This design was run with a modified .lib file in place of the original IHP SG13G2 PDK's. Gate delays, capacitances and power were changed (see the excerpt below), so these are not the results of the original IHP SG13G2. The PDK's .lef, .gds and wire RC files are unchanged.

`config.mk`:
```
export PLATFORM = ihp-sg13g2
export DESIGN_NAME = fft_stage_sequencer_flat
export DESIGN_NICKNAME = d
export VERILOG_FILES = /design/src/rtl/fft_stage_sequencer_if.sv /design/src/rtl/fft_stage_sequencer.sv /design/src/flat_wrapper.sv
export SDC_FILE = /design/constraint.sdc
export NUM_CORES = 1
export LEC_CHECK = 0
export BUFFER_PORTS_ARGS = -buffer_cell sg13g2_buf_2
export CAP_MARGIN = 20
export CORE_AREA = 18 18 81 84
export CTS_CLUSTER_SIZE = 5
export DETAILED_ROUTE_END_ITERATION = 12
export DIE_AREA = 0 0 99 102
export LIB_FILES = /design/modified/sg13g2_stdcell_typ_1p20V_25C.lib
export PLACE_DENSITY_LB_ADDON = 0.2
export SKIP_LAST_GASP = 1
export SLEW_MARGIN = 15
export SYNTH_ARGS = -nofsm -noshare
export SYNTH_HDL_FRONTEND = slang
export SYNTH_SLANG_ARGS = --single-unit
```
`constraint.sdc`:
```
create_clock -name clk -period 1.2 [get_ports clk]
set_clock_uncertainty 0.05 [all_clocks]
set_input_delay 0.06 -clock clk [delete_from_list [all_inputs] [get_ports clk]]
set_output_delay 0.06 -clock clk [all_outputs]
set_load 0.01 [all_outputs]
```
`src/rtl/fft_stage_sequencer_if.sv`:
```
// Control interface for the radix-2 FFT stage sequencer.
// The master side issues start_fft and returns the loader / address generator /
// output reader completion pulses; the slave side is the sequencer itself.
interface fft_stage_sequencer_if #(
   parameter int SIZE = 4
);
   logic            start_fft;
   logic            load_done;
   logic            stage_done;
   logic            out_done;
   logic            start_load;
   logic            start_stage;
   logic [SIZE-1:0] stage_num;
   logic            bank_sel;
   logic            start_output;
   logic            busy;
   logic            fft_done;
   logic            seq_err;

   modport master (
      output start_fft, load_done, stage_done, out_done,
      input  start_load, start_stage, stage_num, bank_sel,
             start_output, busy, fft_done, seq_err
   );

   modport slave (
      input  start_fft, load_done, stage_done, out_done,
      output start_load, start_stage, stage_num, bank_sel,
             start_output, busy, fft_done, seq_err
   );
endinterface

```
`src/rtl/fft_stage_sequencer.sv`:
```
// Top-level sequencer for the in-place radix-2 FFT engine.
// One transform per accepted start_fft: bit-reversed load, SIZE butterfly stages
// (each followed by a pipeline-drain gap), then the output phase. Only control
// pulses, the stage index and the ping-pong bank select are produced here.
module fft_stage_sequencer #(
   parameter int N          = 16,
   parameter int SIZE       = 4,
   parameter int GAP_CYCLES = 2
) (
   input  logic                  clk,
   input  logic                  rst_n,
   fft_stage_sequencer_if.slave  bus
);

   typedef enum logic [2:0] {
      IDLE,
      LOAD,
      STAGE_START,
      STAGE_RUN,
      GAP,
      OUTPUT,
      DONE
   } state_t;

   localparam logic [SIZE-1:0] LAST_STAGE = SIZE[SIZE-1:0];
   localparam logic [SIZE-1:0] FIRST_STAGE = 1;
   localparam logic [3:0]      GAP_LAST = 4'((GAP_CYCLES > 0) ? GAP_CYCLES - 1 : 0);

   // Reject parameter sets where the stage count does not match the transform length
   // or the drain gap does not fit the 4-bit gap counter.
   if ((N != (1 << SIZE)) || (SIZE < 2) || (GAP_CYCLES < 0) || (GAP_CYCLES > 15)) begin : g_param_check
      $error("fft_stage_sequencer: illegal N/SIZE/GAP_CYCLES combination");
   end

   state_t          state;
   logic [3:0]      gap_cnt;
   logic            start_load_r;
   logic            start_stage_r;
   logic [SIZE-1:0] stage_num_r;
   logic            bank_sel_r;
   logic            start_output_r;
   logic            busy_r;
   logic            fft_done_r;
   logic            seq_err_r;

   logic accept_start;
   logic stage_wait;
   logic stray;
   logic advance;

   // A stage_done arriving in the start_stage cycle is as good as one in STAGE_RUN.
   assign accept_start = (state == IDLE) && bus.start_fft;
   assign stage_wait   = (state == STAGE_START) || (state == STAGE_RUN);

   // Any completion pulse that does not belong to the current wait state is a protocol error.
   assign stray = (bus.load_done  && (state != LOAD))
               || (bus.stage_done && !stage_wait)
               || (bus.out_done   && (state != OUTPUT));

   // Move on to the next stage (or the output phase) once the drain gap has elapsed;
   // with no gap this happens straight off the accepted stage_done.
   assign advance = (stage_wait && bus.stage_done && (GAP_CYCLES == 0))
                 || ((state == GAP) && (gap_cnt == 4'd0));

   // Main sequencing FSM; every output is a register updated here.
   always_ff @(posedge clk or negedge rst_n) begin
      if (!rst_n) begin
         state          <= IDLE;
         gap_cnt        <= 4'd0;
         start_load_r   <= 1'b0;
         start_stage_r  <= 1'b0;
         stage_num_r    <= '0;
         bank_sel_r     <= 1'b0;
         start_output_r <= 1'b0;
         busy_r         <= 1'b0;
         fft_done_r     <= 1'b0;
         seq_err_r      <= 1'b0;
      end else begin
         start_load_r   <= 1'b0;
         start_stage_r  <= 1'b0;
         start_output_r <= 1'b0;
         fft_done_r     <= 1'b0;
         seq_err_r      <= (seq_err_r && !accept_start) || stray;

         case (state)
            IDLE: begin
               if (bus.start_fft) begin
                  state        <= LOAD;
                  start_load_r <= 1'b1;
                  busy_r       <= 1'b1;
                  bank_sel_r   <= 1'b0;
               end
            end
            LOAD: begin
               if (bus.load_done) begin
                  state         <= STAGE_START;
                  start_stage_r <= 1'b1;
                  stage_num_r   <= FIRST_STAGE;
               end
            end
            STAGE_START, STAGE_RUN: begin
               if (state == STAGE_START) begin
                  state <= STAGE_RUN;
               end
               if (bus.stage_done) begin
                  bank_sel_r <= ~bank_sel_r;
                  state      <= GAP;
                  gap_cnt    <= GAP_LAST;
               end
            end
            GAP: begin
               if (gap_cnt != 4'd0) begin
                  gap_cnt <= gap_cnt - 4'd1;
               end
            end
            OUTPUT: begin
               if (bus.out_done) begin
                  state      <= DONE;
                  fft_done_r <= 1'b1;
               end
            end
            DONE: begin
               state  <= IDLE;
               busy_r <= 1'b0;
            end
            default: begin
               state <= IDLE;
            end
         endcase

         if (advance) begin
            if (stage_num_r != LAST_STAGE) begin
               stage_num_r   <= stage_num_r + FIRST_STAGE;
               start_stage_r <= 1'b1;
               state         <= STAGE_START;
            end else begin
               stage_num_r    <= '0;
               start_output_r <= 1'b1;
               state          <= OUTPUT;
            end
         end
      end
   end

   assign bus.start_load   = start_load_r;
   assign bus.start_stage  = start_stage_r;
   assign bus.stage_num    = stage_num_r;
   assign bus.bank_sel     = bank_sel_r;
   assign bus.start_output = start_output_r;
   assign bus.busy         = busy_r;
   assign bus.fft_done     = fft_done_r;
   assign bus.seq_err      = seq_err_r;

endmodule

```
`src/flat_wrapper.sv`:
```
// flat-port wrapper written by rule: the top's interface ports become plain ports
module fft_stage_sequencer_flat 
#(
   parameter int N          = 16,
   parameter int SIZE       = 4,
   parameter int GAP_CYCLES = 2
)
  (clk, rst_n, bus_start_fft, bus_load_done, bus_stage_done, bus_out_done, bus_start_load, bus_start_stage, bus_stage_num, bus_bank_sel, bus_start_output, bus_busy, bus_fft_done, bus_seq_err);
  fft_stage_sequencer_if #(.SIZE(SIZE)) bus_i ();
  input  logic clk;
  input  logic rst_n;
  input wire logic [$bits(bus_i.start_fft)-1:0] bus_start_fft;
  input wire logic [$bits(bus_i.load_done)-1:0] bus_load_done;
  input wire logic [$bits(bus_i.stage_done)-1:0] bus_stage_done;
  input wire logic [$bits(bus_i.out_done)-1:0] bus_out_done;
  output wire logic [$bits(bus_i.start_load)-1:0] bus_start_load;
  output wire logic [$bits(bus_i.start_stage)-1:0] bus_start_stage;
  output wire logic [$bits(bus_i.stage_num)-1:0] bus_stage_num;
  output wire logic [$bits(bus_i.bank_sel)-1:0] bus_bank_sel;
  output wire logic [$bits(bus_i.start_output)-1:0] bus_start_output;
  output wire logic [$bits(bus_i.busy)-1:0] bus_busy;
  output wire logic [$bits(bus_i.fft_done)-1:0] bus_fft_done;
  output wire logic [$bits(bus_i.seq_err)-1:0] bus_seq_err;
  assign bus_i.start_fft = bus_start_fft;
  assign bus_i.load_done = bus_load_done;
  assign bus_i.stage_done = bus_stage_done;
  assign bus_i.out_done = bus_out_done;
  assign bus_start_load = bus_i.start_load;
  assign bus_start_stage = bus_i.start_stage;
  assign bus_stage_num = bus_i.stage_num;
  assign bus_bank_sel = bus_i.bank_sel;
  assign bus_start_output = bus_i.start_output;
  assign bus_busy = bus_i.busy;
  assign bus_fft_done = bus_i.fft_done;
  assign bus_seq_err = bus_i.seq_err;
  fft_stage_sequencer #(.N(N), .SIZE(SIZE), .GAP_CYCLES(GAP_CYCLES)) u_core (.clk(clk), .rst_n(rst_n), .bus(bus_i));
endmodule
```
`ihp-sg13g2_excerpts/config.mk`:
```
# Excerpt of ihp-sg13g2/config.mk
# A value set with ?= is a default, which the design's own settings replace.
export DONT_USE_CELLS += \
sg13g2_lgcp_1 \
sg13g2_sighold \
sg13g2_slgcp_1 \
sg13g2_dfrbp_2
export IO_PLACER_V ?= Metal2
export IO_PLACER_H ?= Metal3
export MIN_ROUTING_LAYER    ?= Metal2
export MAX_ROUTING_LAYER    ?= Metal5
```
`ihp-sg13g2_excerpts/tech.lef`:
```
# Excerpt of ihp-sg13g2/lef/sg13g2_tech.lef
LAYER Metal1
  TYPE ROUTING ;
  DIRECTION HORIZONTAL ;
  PITCH 0.42 ;
  WIDTH 0.16 ;
END Metal1
LAYER Metal2
  TYPE ROUTING ;
  DIRECTION VERTICAL ;
  PITCH 0.48 ;
  WIDTH 0.20 ;
END Metal2
LAYER Metal3
  TYPE ROUTING ;
  DIRECTION HORIZONTAL ;
  PITCH 0.42 ;
  WIDTH 0.20 ;
END Metal3
LAYER Metal4
  TYPE ROUTING ;
  DIRECTION VERTICAL ;
  PITCH 0.48 ;
  WIDTH 0.20 ;
END Metal4
LAYER Metal5
  TYPE ROUTING ;
  DIRECTION HORIZONTAL ;
  PITCH 0.42 ;
  WIDTH 0.20 ;
END Metal5
# Excerpt of ihp-sg13g2/lef/sg13g2_stdcell.lef
SITE CoreSite
  CLASS CORE ;
  SIZE 0.48 BY 3.78 ;
END CoreSite
```
`ihp-sg13g2_excerpts/setRC.tcl`:
```
# Excerpt of ihp-sg13g2/setRC.tcl
# kohm/um and pF/um, for estimates until the routed wires are extracted.
set_layer_rc -layer Metal2 -resistance 2.53519E-03 -capacitance 1.69121E-04
set_layer_rc -layer Metal3 -resistance 1.54329E-03 -capacitance 1.82832E-04
set_layer_rc -layer Metal4 -resistance 6.31424E-04 -capacitance 1.66454E-04
set_layer_rc -layer Metal5 -resistance 6.84051E-04 -capacitance 8.57431E-05
set_wire_rc -signal -resistance 2.07259E-03 -capacitance 1.73072E-04
set_wire_rc -clock -resistance 2.48603E-03 -capacitance 1.44812E-04
```
`ihp-sg13g2_excerpts/modified/cells.lib`:
```
/* modified .lib (not the original values) */
/* An excerpt, not the whole library; the values are the modified ones that the flow read. Cells:
   for some kinds of gate, the type with the most total area after synthesis of run 1. It also
   covers part of the worst setup path after layout of run 1. Some of that path's arcs have their
   delay table, with only the index points near the path's slews and loads. Where several tables fit
   an arc's edges, the slowest sets its delay; tables that set no delay on this path are left out.
   The other tables are samples, cut to their first index points. Everything else is left out. */
/* /design/modified/sg13g2_stdcell_typ_1p20V_25C.lib (modified) */
library (sg13g2_stdcell_typ_1p20V_25C) {
  delay_model : table_lookup;
  capacitive_load_unit (1,pf);
  leakage_power_unit : "1pW";
  time_unit : "1ns";
  voltage_unit : "1V";
  input_threshold_pct_fall : 50;
  input_threshold_pct_rise : 50;
  nom_voltage : 1.2;
  output_threshold_pct_fall : 50;
  output_threshold_pct_rise : 50;
  slew_lower_threshold_pct_fall : 20;
  slew_lower_threshold_pct_rise : 20;
  slew_upper_threshold_pct_fall : 80;
  slew_upper_threshold_pct_rise : 80;
  power_lut_template (POWER_7x7ds1) {
    variable_1 : input_transition_time;
    variable_2 : total_output_net_capacitance;
  }
  lu_table_template (TIMING_DELAY_7x7ds1) {
    variable_1 : input_net_transition;
    variable_2 : total_output_net_capacitance;
  }
  power_lut_template (passive_POWER_7x1ds1) {
    variable_1 : input_transition_time;
  }
  cell (sg13g2_a21o_1) {
    area : 12.7008;
    pin (X) {
      direction : "output";
      function : "((A1*A2)+B1)";
      timing () {
        related_pin : "A2";
        timing_sense : positive_unate;
        timing_type : combinational;
        when : "!B1";
        cell_rise (TIMING_DELAY_7x7ds1) {
          index_1 ("0.174, 0.3294");
          index_2 ("0.001, 0.0234, 0.039");
          values ( \
            "0.17487, 0.263561, 0.31765", \
            "0.219887, 0.311001, 0.365082" \
          );
        }
      }
    }
    pin (A1) {
      direction : "input";
      capacitance : 0.00312522;
    }
    pin (A2) {
      direction : "input";
      capacitance : 0.00322844;
    }
    pin (B1) {
      direction : "input";
      capacitance : 0.00302637;
    }
  }
  cell (sg13g2_a21oi_1) {
    area : 9.072;
    cell_leakage_power : 57.2385;
    pin (Y) {
      direction : "output";
      function : "!((A1*A2)+B1)";
    }
    pin (A1) {
      direction : "input";
      capacitance : 0.00346601;
    }
    pin (A2) {
      direction : "input";
      capacitance : 0.00350691;
    }
    pin (B1) {
      direction : "input";
      capacitance : 0.00331003;
    }
  }
  cell (sg13g2_and2_1) {
    area : 9.072;
    cell_leakage_power : 59.1723;
    pin (X) {
      direction : "output";
      function : "(A*B)";
      timing () {
        related_pin : "A";
        timing_sense : positive_unate;
        timing_type : combinational;
        cell_rise (TIMING_DELAY_7x7ds1) {
          index_1 ("0.0186, 0.0966, 0.174");
          index_2 ("0.001, 0.0234");
          values ( \
            "0.0742532, 0.151292", \
            "0.110306, 0.188434", \
            "0.133964, 0.213018" \
          );
        }
      }
    }
    pin (A) {
      direction : "input";
      capacitance : 0.00203405;
    }
    pin (B) {
      direction : "input";
      capacitance : 0.0020289;
    }
  }
  cell (sg13g2_buf_1) {
    area : 7.2576;
    pin (X) {
      direction : "output";
      function : "A";
      timing () {
        related_pin : "A";
        timing_sense : positive_unate;
        timing_type : combinational;
        cell_fall (TIMING_DELAY_7x7ds1) {
          index_1 ("0.0186, 0.0966");
          index_2 ("0.001, 0.0234");
          values ( \
            "0.0553332, 0.113286", \
            "0.0897554, 0.149243" \
          );
        }
      }
    }
    pin (A) {
      direction : "input";
      capacitance : 0.00210495;
    }
  }
  cell (sg13g2_buf_8) {
    area : 23.5872;
    cell_leakage_power : 353.272;
    pin (X) {
      direction : "output";
      function : "A";
    }
    pin (A) {
      direction : "input";
      capacitance : 0.00796618;
    }
  }
  cell (sg13g2_dfrbpq_1) {
    area : 48.9888;
    cell_leakage_power : 413.518;
    pin (Q) {
      direction : "output";
      function : "IQ";
    }
    pin (CLK) {
      direction : "input";
      capacitance : 0.00216035;
      internal_power () {
        rise_power (passive_POWER_7x1ds1) {
          index_1 ("0.0186, 0.0966, 0.174");
          values ( \
            "0.00850604, 0.00820859, 0.00822891" \
          );
        }
      }
    }
    pin (D) {
      direction : "input";
      capacitance : 0.0011073;
    }
    pin (RESET_B) {
      direction : "input";
      capacitance : 0.00396759;
    }
    ff (IQ,IQN) {
      clear : "RESET_B'";
      clocked_on : "CLK";
      next_state : "D";
    }
  }
  cell (sg13g2_dfrbpq_2) {
    area : 50.8032;
    pin (Q) {
      direction : "output";
      function : "IQ";
      timing () {
        related_pin : "CLK";
        timing_sense : non_unate;
        timing_type : rising_edge;
        cell_fall (TIMING_DELAY_7x7ds1) {
          index_1 ("0.0186, 0.0966, 0.174");
          index_2 ("0.001, 0.0468");
          values ( \
            "0.190147, 0.261253", \
            "0.232985, 0.304008", \
            "0.261844, 0.332862" \
          );
        }
      }
    }
    pin (CLK) {
      direction : "input";
      capacitance : 0.00216767;
    }
    pin (D) {
      direction : "input";
      capacitance : 0.00111016;
    }
    pin (RESET_B) {
      direction : "input";
      capacitance : 0.00400196;
    }
    ff (IQ,IQN) {
      clear : "RESET_B'";
      clocked_on : "CLK";
      next_state : "D";
    }
  }
  cell (sg13g2_inv_1) {
    area : 5.4432;
    cell_leakage_power : 40.9521;
    pin (Y) {
      direction : "output";
      function : "!(A)";
      timing () {
        related_pin : "A";
        timing_sense : negative_unate;
        timing_type : combinational;
        cell_rise (TIMING_DELAY_7x7ds1) {
          index_1 ("0.0186, 0.0966, 0.174");
          index_2 ("0.001, 0.0234");
          values ( \
            "0.034343, 0.141778", \
            "0.0665218, 0.212723", \
            "0.082597, 0.26892" \
          );
        }
      }
    }
    pin (A) {
      direction : "input";
      capacitance : 0.00217926;
    }
  }
  cell (sg13g2_mux2_1) {
    area : 18.144;
    cell_leakage_power : 167.511;
    pin (X) {
      direction : "output";
      function : "(!S*A0)+(S*A1)";
      timing () {
        related_pin : "A1";
        timing_sense : positive_unate;
        timing_type : combinational;
        cell_rise (TIMING_DELAY_7x7ds1) {
          index_1 ("0.0186, 0.0966");
          index_2 ("0.001, 0.0234");
          values ( \
            "0.0806351, 0.160428", \
            "0.116499, 0.198076" \
          );
        }
      }
      internal_power () {
        related_pin : "S";
        rise_power (POWER_7x7ds1) {
          index_1 ("0.0186, 0.0966, 0.174");
          index_2 ("0.001, 0.0234");
          values ( \
            "0.00889523, 0.00926822", \
            "0.00880572, 0.0091598", \
            "0.00877515, 0.00905984" \
          );
        }
      }
    }
    pin (A0) {
      direction : "input";
      capacitance : 0.00286397;
    }
    pin (A1) {
      direction : "input";
      capacitance : 0.00297115;
    }
    pin (S) {
      direction : "input";
      capacitance : 0.00520182;
    }
  }
  cell (sg13g2_nand3_1) {
    area : 9.072;
    cell_leakage_power : 49.6953;
    pin (Y) {
      direction : "output";
      function : "!(A*B*C)";
      timing () {
        related_pin : "A";
        timing_sense : negative_unate;
        timing_type : combinational;
        cell_rise (TIMING_DELAY_7x7ds1) {
          index_1 ("0.0186, 0.0966, 0.174");
          index_2 ("0.001, 0.0234");
          values ( \
            "0.0284366, 0.0992198", \
            "0.0547166, 0.146928", \
            "0.0677572, 0.184841" \
          );
        }
      }
    }
    pin (A) {
      direction : "input";
      capacitance : 0.0025054;
    }
    pin (B) {
      direction : "input";
      capacitance : 0.00261826;
    }
    pin (C) {
      direction : "input";
      capacitance : 0.00259188;
    }
  }
  cell (sg13g2_nor4_2) {
    area : 21.7728;
    cell_leakage_power : 87.7954;
    pin (Y) {
      direction : "output";
      function : "!(A+B+C+D)";
      timing () {
        related_pin : "D";
        timing_sense : negative_unate;
        timing_type : combinational;
        cell_rise (TIMING_DELAY_7x7ds1) {
          index_1 ("0.0186, 0.0966");
          index_2 ("0.001, 0.0468");
          values ( \
            "0.084059, 0.458884", \
            "0.116825, 0.493467" \
          );
        }
      }
    }
    pin (A) {
      direction : "input";
      capacitance : 0.00437675;
    }
    pin (B) {
      direction : "input";
      capacitance : 0.00434504;
    }
    pin (C) {
      direction : "input";
      capacitance : 0.00431077;
    }
    pin (D) {
      direction : "input";
      capacitance : 0.00420582;
    }
  }
  cell (sg13g2_o21ai_1) {
    area : 9.072;
    cell_leakage_power : 96.2464;
    pin (Y) {
      direction : "output";
      function : "!((A1+A2)*B1)";
      timing () {
        related_pin : "A1";
        timing_sense : negative_unate;
        timing_type : combinational;
        cell_rise (TIMING_DELAY_7x7ds1) {
          index_1 ("0.0186, 0.0966");
          index_2 ("0.001, 0.0234");
          values ( \
            "0.104273, 0.348858", \
            "0.148743, 0.39941" \
          );
        }
      }
      internal_power () {
        related_pin : "B1";
        rise_power (POWER_7x7ds1) {
          index_1 ("0.0186, 0.0966");
          index_2 ("0.001, 0.0234, 0.039");
          values ( \
            "0.0017434, 0.00227209, 0.00226424", \
            "0.00158552, 0.00202911, 0.00206923" \
          );
        }
      }
    }
    pin (A1) {
      direction : "input";
      capacitance : 0.00256238;
    }
    pin (A2) {
      direction : "input";
      capacitance : 0.00253886;
    }
    pin (B1) {
      direction : "input";
      capacitance : 0.00243932;
    }
  }
  cell (sg13g2_or2_1) {
    area : 9.072;
    cell_leakage_power : 59.7454;
    pin (X) {
      direction : "output";
      function : "(A+B)";
    }
    pin (A) {
      direction : "input";
      capacitance : 0.00239469;
    }
    pin (B) {
      direction : "input";
      capacitance : 0.00222821;
    }
  }
  cell (sg13g2_or4_1) {
    area : 14.5152;
    pin (X) {
      direction : "output";
      function : "(A+B+C+D)";
      timing () {
        related_pin : "B";
        timing_sense : positive_unate;
        timing_type : combinational;
        cell_fall (TIMING_DELAY_7x7ds1) {
          index_1 ("0.0186, 0.0966");
          index_2 ("0.001, 0.0234");
          values ( \
            "0.208524, 0.308497", \
            "0.239029, 0.339182" \
          );
        }
      }
    }
    pin (A) {
      direction : "input";
      capacitance : 0.00251021;
    }
    pin (B) {
      direction : "input";
      capacitance : 0.00242224;
    }
    pin (C) {
      direction : "input";
      capacitance : 0.00239046;
    }
    pin (D) {
      direction : "input";
      capacitance : 0.00231082;
    }
  }
  cell (sg13g2_xor2_1) {
    area : 14.5152;
    cell_leakage_power : 77.6231;
    pin (X) {
      direction : "output";
      function : "(A^B)";
      timing () {
        related_pin : "A";
        timing_sense : non_unate;
        timing_type : combinational;
        cell_rise (TIMING_DELAY_7x7ds1) {
          index_1 ("0.0186, 0.0966");
          index_2 ("0.001, 0.0234");
          values ( \
            "0.0968982, 0.314601", \
            "0.14411, 0.369216" \
          );
        }
      }
    }
    pin (A) {
      direction : "input";
      capacitance : 0.00568782;
    }
    pin (B) {
      direction : "input";
      capacitance : 0.00508425;
    }
  }
}
```
# results with the modified .lib
* Cells and area after synthesis of run 1, for the excerpt's cell types
Cells by type:
- dfrbpq_1 | number 18, area 881.8 µm²
- o21ai_1 | number 14, area 127.0 µm²
- mux2_1 | number 5, area 90.7 µm²
- a21oi_1 | number 9, area 81.6 µm²
- nor4_2 | number 3, area 65.3 µm²
- nand3_1 | number 6, area 54.4 µm²
- a21o_1 | number 4, area 50.8 µm²
- and2_1 | number 5, area 45.4 µm²
- inv_1 | number 7, area 38.1 µm²
- xor2_1 | number 2, area 29.0 µm²
- buf_8 | number 1, area 23.6 µm²
- or2_1 | number 2, area 18.1 µm²
- or4_1 | number 1, area 14.5 µm²
- types not in the excerpt (14) | number 30, area 290.2 µm²
- all cells | number 107, area 1810.7 µm²

* Worst setup path after layout of run 1, arc by arc
Loads are pin plus wire capacitance. Wire resistance can move a delay away from a plain table lookup.
Start of the path: path type reg2reg, launch clock arrival 0.1942 ns
Arcs:
- dfrbpq_2 | arc CLK->Q, edges rise->fall, input wire delay 0.0000 ns, slew at the input 0.0571 ns, fanout 3, load capacitance 0.0116 pF, arc delay 0.2278 ns
- buf_1 | arc A->X, edges fall->fall, input wire delay 0.0001 ns, slew at the input 0.0356 ns, fanout 1, load capacitance 0.0034 pF, arc delay 0.0691 ns
- or4_1 | arc B->X, edges fall->fall, input wire delay 0.0000 ns, slew at the input 0.0224 ns, fanout 2, load capacitance 0.0102 pF, arc delay 0.2508 ns
- nor4_2 | arc D->Y, edges fall->rise, input wire delay 0.0001 ns, slew at the input 0.0728 ns, fanout 3, load capacitance 0.0135 pF, arc delay 0.2095 ns
- a21o_1 | arc A2->X, edges rise->rise, input wire delay 0.0001 ns, slew at the input 0.2322 ns, fanout 1, load capacitance 0.0040 pF, arc delay 0.2035 ns
- mux2_1 | arc A1->X, edges rise->rise, input wire delay 0.0000 ns, slew at the input 0.0451 ns, fanout 1, load capacitance 0.0044 pF, arc delay 0.1052 ns
End of the path: data arrival time 1.2606 ns, required time 1.2118 ns, setup slack -0.0488 ns

# results with the modified .lib
==> flow_metrics.tcl, run 1 <==
set metrics [dict create \
    cpMaxStageDelayCell "or4_1" \
    finalMaxSlewViolations 0 \
    leakagePower_nw 83.6 \
    critical_path_class "flop to flop" \
    netlist_top_cells_area "dfrbpq_1 (49%), o21ai_1 (7.0%), mux2_1 (5.0%)" \
    total_power_w 0.00180 \
    grt_remaining_overflow 0 \
    violations "negative setup slack" \
    port_buffers 16 \
    cts_sinks 18 \
    cts_buffers 5 \
    cts_root_buffer "buf_2" \
    routed_via_density 5.84 \
    fin_hold_ws_ns 0.0429 \
    place_inst 141 \
    die_area_mm2 0.0101 \
    syn_area_per_cell_um2 16.9 \
    area_growth_pct 20.6 \
    core_area_mm2 0.00401 \
    cap_violations 0 \
    wl_per_cell_um 20.8 \
    ys_warn_count 1 \
    setup_viol 6 \
    cts_max_level 2 \
    drive_gt1_share_pct 23.5 \
    fanout_violations 0 \
    worstMarginPinSlew_ns 0.232 \
    netlist.area_leader.share_pct 48.7 \
    io_pins 17 \
    timing.slew.headroom_pct 90.7 \
    drt_pass1_iterations 4 \
    end_kind "flop" \
    gp_congestion 0.470 \
    synth_area_leader_cell "dfrbpq_1" \
    die_h_um 102 \
    grt_pass1_vias 949 \
    layout_setup_ws_ns -0.0488 \
    final_cell_area_mm2 0.00218 \
    fmax_ghz 0.801 \
    track_usage_pct 4.90 \
    place_area_mm2 0.00207 \
    synth_area_mm2 0.00181 \
    cpPeakStageDelay_ns 0.25 \
    hold_class "primary input to asynchronous set/reset pin" \
    yosysSeqAreaShare_pct 48.7 \
    critPathLaunchType "flop" \
    path_max_fanout 3 \
    rsz0062_at_grt "true" \
    tap_cells 0 \
    clock_latency_ns 0.19 \
    stdcell_count 153 \
    dp_hpwl_um 2460 \
    die_w_um 99 \
    vias 893 \
    grt_max_degree 9 \
    status "finished, violations left" \
    hold_viol 0 \
    vdd_drop_max_uv 3890 \
    postSynthRegisterBits 18 \
    final_nets 159 \
    cts_tree "done" \
    synth_nets 113 \
    antenna_left 0 \
    drt_iter0_markers 87 \
    drt_wl_total_um 3180 \
    grt_pass1_wl_um 5370 \
    cpLargestDelayFamily "simple AND/OR/NAND/NOR gates" \
    n_antenna_cell 0 \
    yosysUniqueCellTypes 27 \
    crit_chain "buf_1, or4_1, nor4_2, a21o_1, mux2_1" \
    path_buf_inv 1 \
    ctsLongestPathBuffers 2 \
    syn_inst 107 \
    antenna_found_initial 0 \
    cp_data_arrival_time_ns 1.26 \
    initial_core_util_pct 45.2 \
    clk_pin_slew_ns 0.06 \
    p_per_area_mw_per_mm2 823 \
    tns_ns -0.122 \
    critical_path_required_ns 1.21 \
    period_share_pct 104 \
    rows 17 \
    period_needed_ns 1.25 \
    drc 0 \
]
## logic make-up (layout without fill, tap and decap cells)
logic type	after synthesis	in the layout	share of synthesized area (%)
mux	5	5	5.01
simple gates	41	41	23.3
compound gates	30	30	16.1
xor+xnor	2	2	1.60
buf+inv	11	57	5.21
flops	18	18	48.7
## placed cells by master, fill, tap and decap left out, types with 2 or more instances in the layout
cell type,instances
a21o_1,4
a21oi_1,9
a22oi_1,3
and2_1,4
and3_1,2
buf_1,23
buf_2,23
dfrbpq_1,14
dfrbpq_2,4
inv_1,9
mux2_1,5
nand2_1,3
nand2b_1,2
nand3_1,6
nor2_1,4
nor2b_1,3
nor3_1,4
nor4_2,3
o21ai_1,14
or2_1,2
xor2_1,2
## flip-flops by register name, indices dropped and copies added (netlist names)
name                     cells
u_core.bus.stage_num         4
u_core.gap_cnt               4
u_core.state                 3
u_core.bus.bank_sel          1
u_core.bus.busy              1
u_core.bus.fft_done          1
u_core.bus.seq_err           1
u_core.bus.start_load        1
u_core.bus.start_output      1
u_core.bus.start_stage       1
## worst reg2reg max path, stage by stage, from the launching register on
cell and delay (ns):
dfrbpq_2 0.23, buf_1 0.07, or4_1 0.25, nor4_2 0.21
a21o_1 0.20, mux2_1 0.11
## power by group
part	internal, W	switching [W]
clock network	0.0000536	0.000114
logic	0.000322	0.000400
registers	0.000815	0.0000942
## final cells by class
cell class / instances / area, um^2
Fill cell: 228 / 1830
Clock buffer: 5 / 45.4
Inverter: 7 / 38.1
Timing Repair Buffer: 43 / 361
Multi-Input combinational cell: 78 / 840
Clock inverter: 2 / 10.9
Sequential cell: 18 / 889
## repair_timing
| action | 4_1_cts | 5_1_grt |
|---|---|---|
| hold buffers | 0 | 1 |
| endpoints found under the hold margin | 0 | 1 |
| resized for setup | 2 | 5 |
| pin swaps | 4 | 5 |
| setup buffers | 1 | 3 |
| endpoints found under the setup margin | 6 | 13 |
## worst paths after layout
check	startpoint	endpoint	slack, ns	cells past startpoint
setup / recovery	u_core.gap_cnt[1]$_DFFE_PN0P_	u_core.state[0]$_DFFE_PN0P_	-0.05	5
hold / removal	rst_n	u_core.gap_cnt[3]$_DFFE_PN0P_	0.04	1
setup reg to reg	u_core.gap_cnt[1]$_DFFE_PN0P_	u_core.state[0]$_DFFE_PN0P_	-0.05	5
hold reg to reg	u_core.gap_cnt[3]$_DFFE_PN0P_	u_core.gap_cnt[3]$_DFFE_PN0P_	0.29	1
max in group asynchronous	rst_n	u_core.bus.start_output$_DFF_PN0_	0.80	2
min in group clk	bus_stage_done	u_core.gap_cnt[0]$_DFFE_PN0P_	0.14	3
## synthesized netlist by cell type, drive strengths merged
master   n
a22oi    3
or3      1
mux2     5
inv      7
and2     5
a21o     4
nand3b   1
o21ai   14
xor2     2
buf      4
nand2    4
nor4     3
or4      1
or2      3
nand2b   2
nand3    6
nor3     4
and3     2
dfrbpq  18
nor2b    4
a21oi    9
nor2     5
## metrics by stage
stage               util, %  setup slack (ns)
finish                 54.5           -0.0488
detailed placement     51.6           -0.0108
global route           54.5            -0.135
floorplan                 -            0.0879
global placement       51.6          -0.00142
CTS                    53.3           -0.0223
## routing by layer
metal	vias to the layer above	global-route usage (%)	routed length [um]
Metal1	484	-	-
Metal2	394	11.7	1590
Metal3	15	8.21	1520
Metal4	0	0	72
Metal5	-	0	0
Power figures use the tool's default switching activity.
==> run 2: changes to the inputs <==
- CTS_BUF_LIST: unset -> sg13g2_buf_16
- GPL_ROUTABILITY_DRIVEN: unset -> 0
# results with the modified .lib
==> run 2 against run 1 <==
Against the previous run:
- the run still ends with negative setup slack unresolved
- global-route usage about the same
- utilization up 3.7 points
- worst setup slack better by 0.025 ns
- sequential cell count unchanged
- critical endpoint is now u_core.state[1]$_DFFE_PN0P_
- highest routed layer unchanged
==> flow_metrics.tcl, run 2 (synthesized netlist as in run 1, its figures left out) <==
set metrics [dict create \
    port_buffers 16 \
    cts_root_buffer "buf_16" \
    wl_metal3_um 1500 \
    drive_gt1_share_pct 23.3 \
    final_nets 156 \
    setup_viol 2 \
    dp_hpwl_um 2460 \
    grt_pass1_wl_um 5340 \
    hold_end "u_core.bus.fft_done$_DFF_PN0_" \
    reg2reg_setup_slack_ns -0.02 \
    final_cell_area_mm2 0.00233 \
    cpMaxStageDelayCell "nor4_2" \
    hp-start "bus_out_done" \
    crit_chain "nor4_2, nand3_1, buf_2, o21ai_1, a21o_1" \
    drt_pass1_iterations 4 \
    grt_pass1_vias 941 \
    grt_max_degree 9 \
    area_growth_pct 28.9 \
    drc 0 \
    num-fill-cells 218 \
    hold_viol 0 \
    cp_data_arrival_time_ns 1.18 \
    track_usage_pct 4.92 \
    antenna_found_initial 0 \
    drt_iter0_markers 75 \
    initial_core_util_pct 45.2 \
    clock_latency_ns 0.14 \
    leakagePower_nw 79.8 \
    fmax_ghz 0.817 \
    vias 896 \
    layout_common_cells "buf_1 (21), buf_2 (18), dfrbpq_1 (15)" \
    violations "negative setup slack" \
    cpPeakStageDelay_ns 0.26 \
    n_antenna_cell 0 \
    tns_ns -0.0422 \
    p_per_area_mw_per_mm2 930 \
    cts_buffers 5 \
    worstMarginPinSlew_ns 0.233 \
    pre_cts_slack_ns -0.0108 \
    layout_setup_ws_ns -0.0242 \
    antenna_left 0 \
    hold_class "primary input to flop" \
    finalMaxSlewViolations 0 \
    seq_area_um2 887 \
    end_kind "flop" \
    timing.slew.headroom_pct 90.7 \
    clk_pin_slew_ns 0.02 \
    grt_remaining_overflow 0 \
    vdd_drop_max_uv 5760 \
    rows 17 \
    path_max_fanout 5 \
    tap_cells 0 \
    r2r_end "u_core.state[1]$_DFFE_PN0P_" \
    period_needed_ns 1.22 \
    critical_path_required_ns 1.15 \
    wl_per_cell_um 21.0 \
    place_area_mm2 0.00207 \
    ctsLongestPathBuffers 2 \
    die_area_mm2 0.0101 \
    routed_via_density 5.97 \
    cts_hold_buf 0 \
    multi_input_comb_area_um2 840 \
    metal4_length_um 24 \
    cts_sinks 18 \
    critical_path_class "flop to flop" \
    metal2_length_um 1630 \
    cap_violations 0 \
    fanout_violations 0 \
    drt_wl_total_um 3150 \
    io_pins 17 \
    fin_hold_ws_ns 0.0845 \
    holdPathStages 2 \
    core_area_mm2 0.00401 \
    critical_path.reg2reg.startpoint "u_core.gap_cnt[1]$_DFFE_PN0P_" \
    rr_worst_depth 5 \
    cts_tree "done" \
    cts_max_level 2 \
    critPathLaunchType "flop" \
    status "finished, violations left" \
    rsz0062_at_grt "true" \
    die_w_um 99 \
    period_share_pct 102 \
    layout_commonest_cell "buf_1" \
    die_h_um 102 \
]
## run 2: final cells by class
cell class / instances / area share (%)
flip-flops and latches: 18 / 38.0
multi-input cells: 78 / 36.0
repair buffers: 40 / 14.2
clock buffers: 5 / 9.72
inverters: 7 / 1.63
clock inverters: 2 / 0.467
## run 2: critical path: cells and delay by family, from the launching register on
family	cells	cell delay, ns
AOI/OAI and AO/OA	2	0.31
buffers and inverters	1	0.12
DFF	1	0.21
and+or+nand+nor	2	0.40
## run 2: timing repair
item                       CTS  global route
setup buffers                1             1
resized for setup            1             5
pin swaps                    3             6
setup endpoints to repair    1            10
## run 2: how the worst max path moves through the flow
stage	from	to	slack, ns	depth (start not counted)
floorplan	u_core.gap_cnt[0]$_DFFE_PN0P_	u_core.state[1]$_DFFE_PN0P_	0.09	5
global placement	u_core.gap_cnt[0]$_DFFE_PN0P_	u_core.state[1]$_DFFE_PN0P_	-0.001	5
detailed placement	u_core.gap_cnt[0]$_DFFE_PN0P_	u_core.state[1]$_DFFE_PN0P_	-0.01	5
CTS	u_core.gap_cnt[3]$_DFFE_PN0P_	u_core.state[1]$_DFFE_PN0P_	-0.03	5
global route	u_core.gap_cnt[3]$_DFFE_PN0P_	u_core.state[1]$_DFFE_PN0P_	-0.12	5
finish	u_core.gap_cnt[1]$_DFFE_PN0P_	u_core.state[1]$_DFFE_PN0P_	-0.02	5
## run 2: per-layer routing
metal / global-route usage [%] / part of all wire [%] / vias up
Metal5: 0 / 0 / -
Metal4: 0 / 0.76 / 0
Metal3: 7.77 / 48 / 10
Metal2: 12.4 / 52 / 401
Metal1: - / - / 485
## run 2: stage by stage
stage / total power (W) / utilization (%) / cells
global placement: 0.00159 / 51.6 / 141
global route: 0.00232 / 58.2 / 150
floorplan: 0.00138 / - / 107
detailed placement: 0.00161 / 51.6 / 141
finish: 0.00217 / 58.2 / 150
CTS: 0.00217 / 57.7 / 149
## run 2: where the power goes
group / switching [W] / internal [W]
registers: 0.0000968 / 0.000818
clock network: 0.000180 / 0.000367
logic: 0.000394 / 0.000314
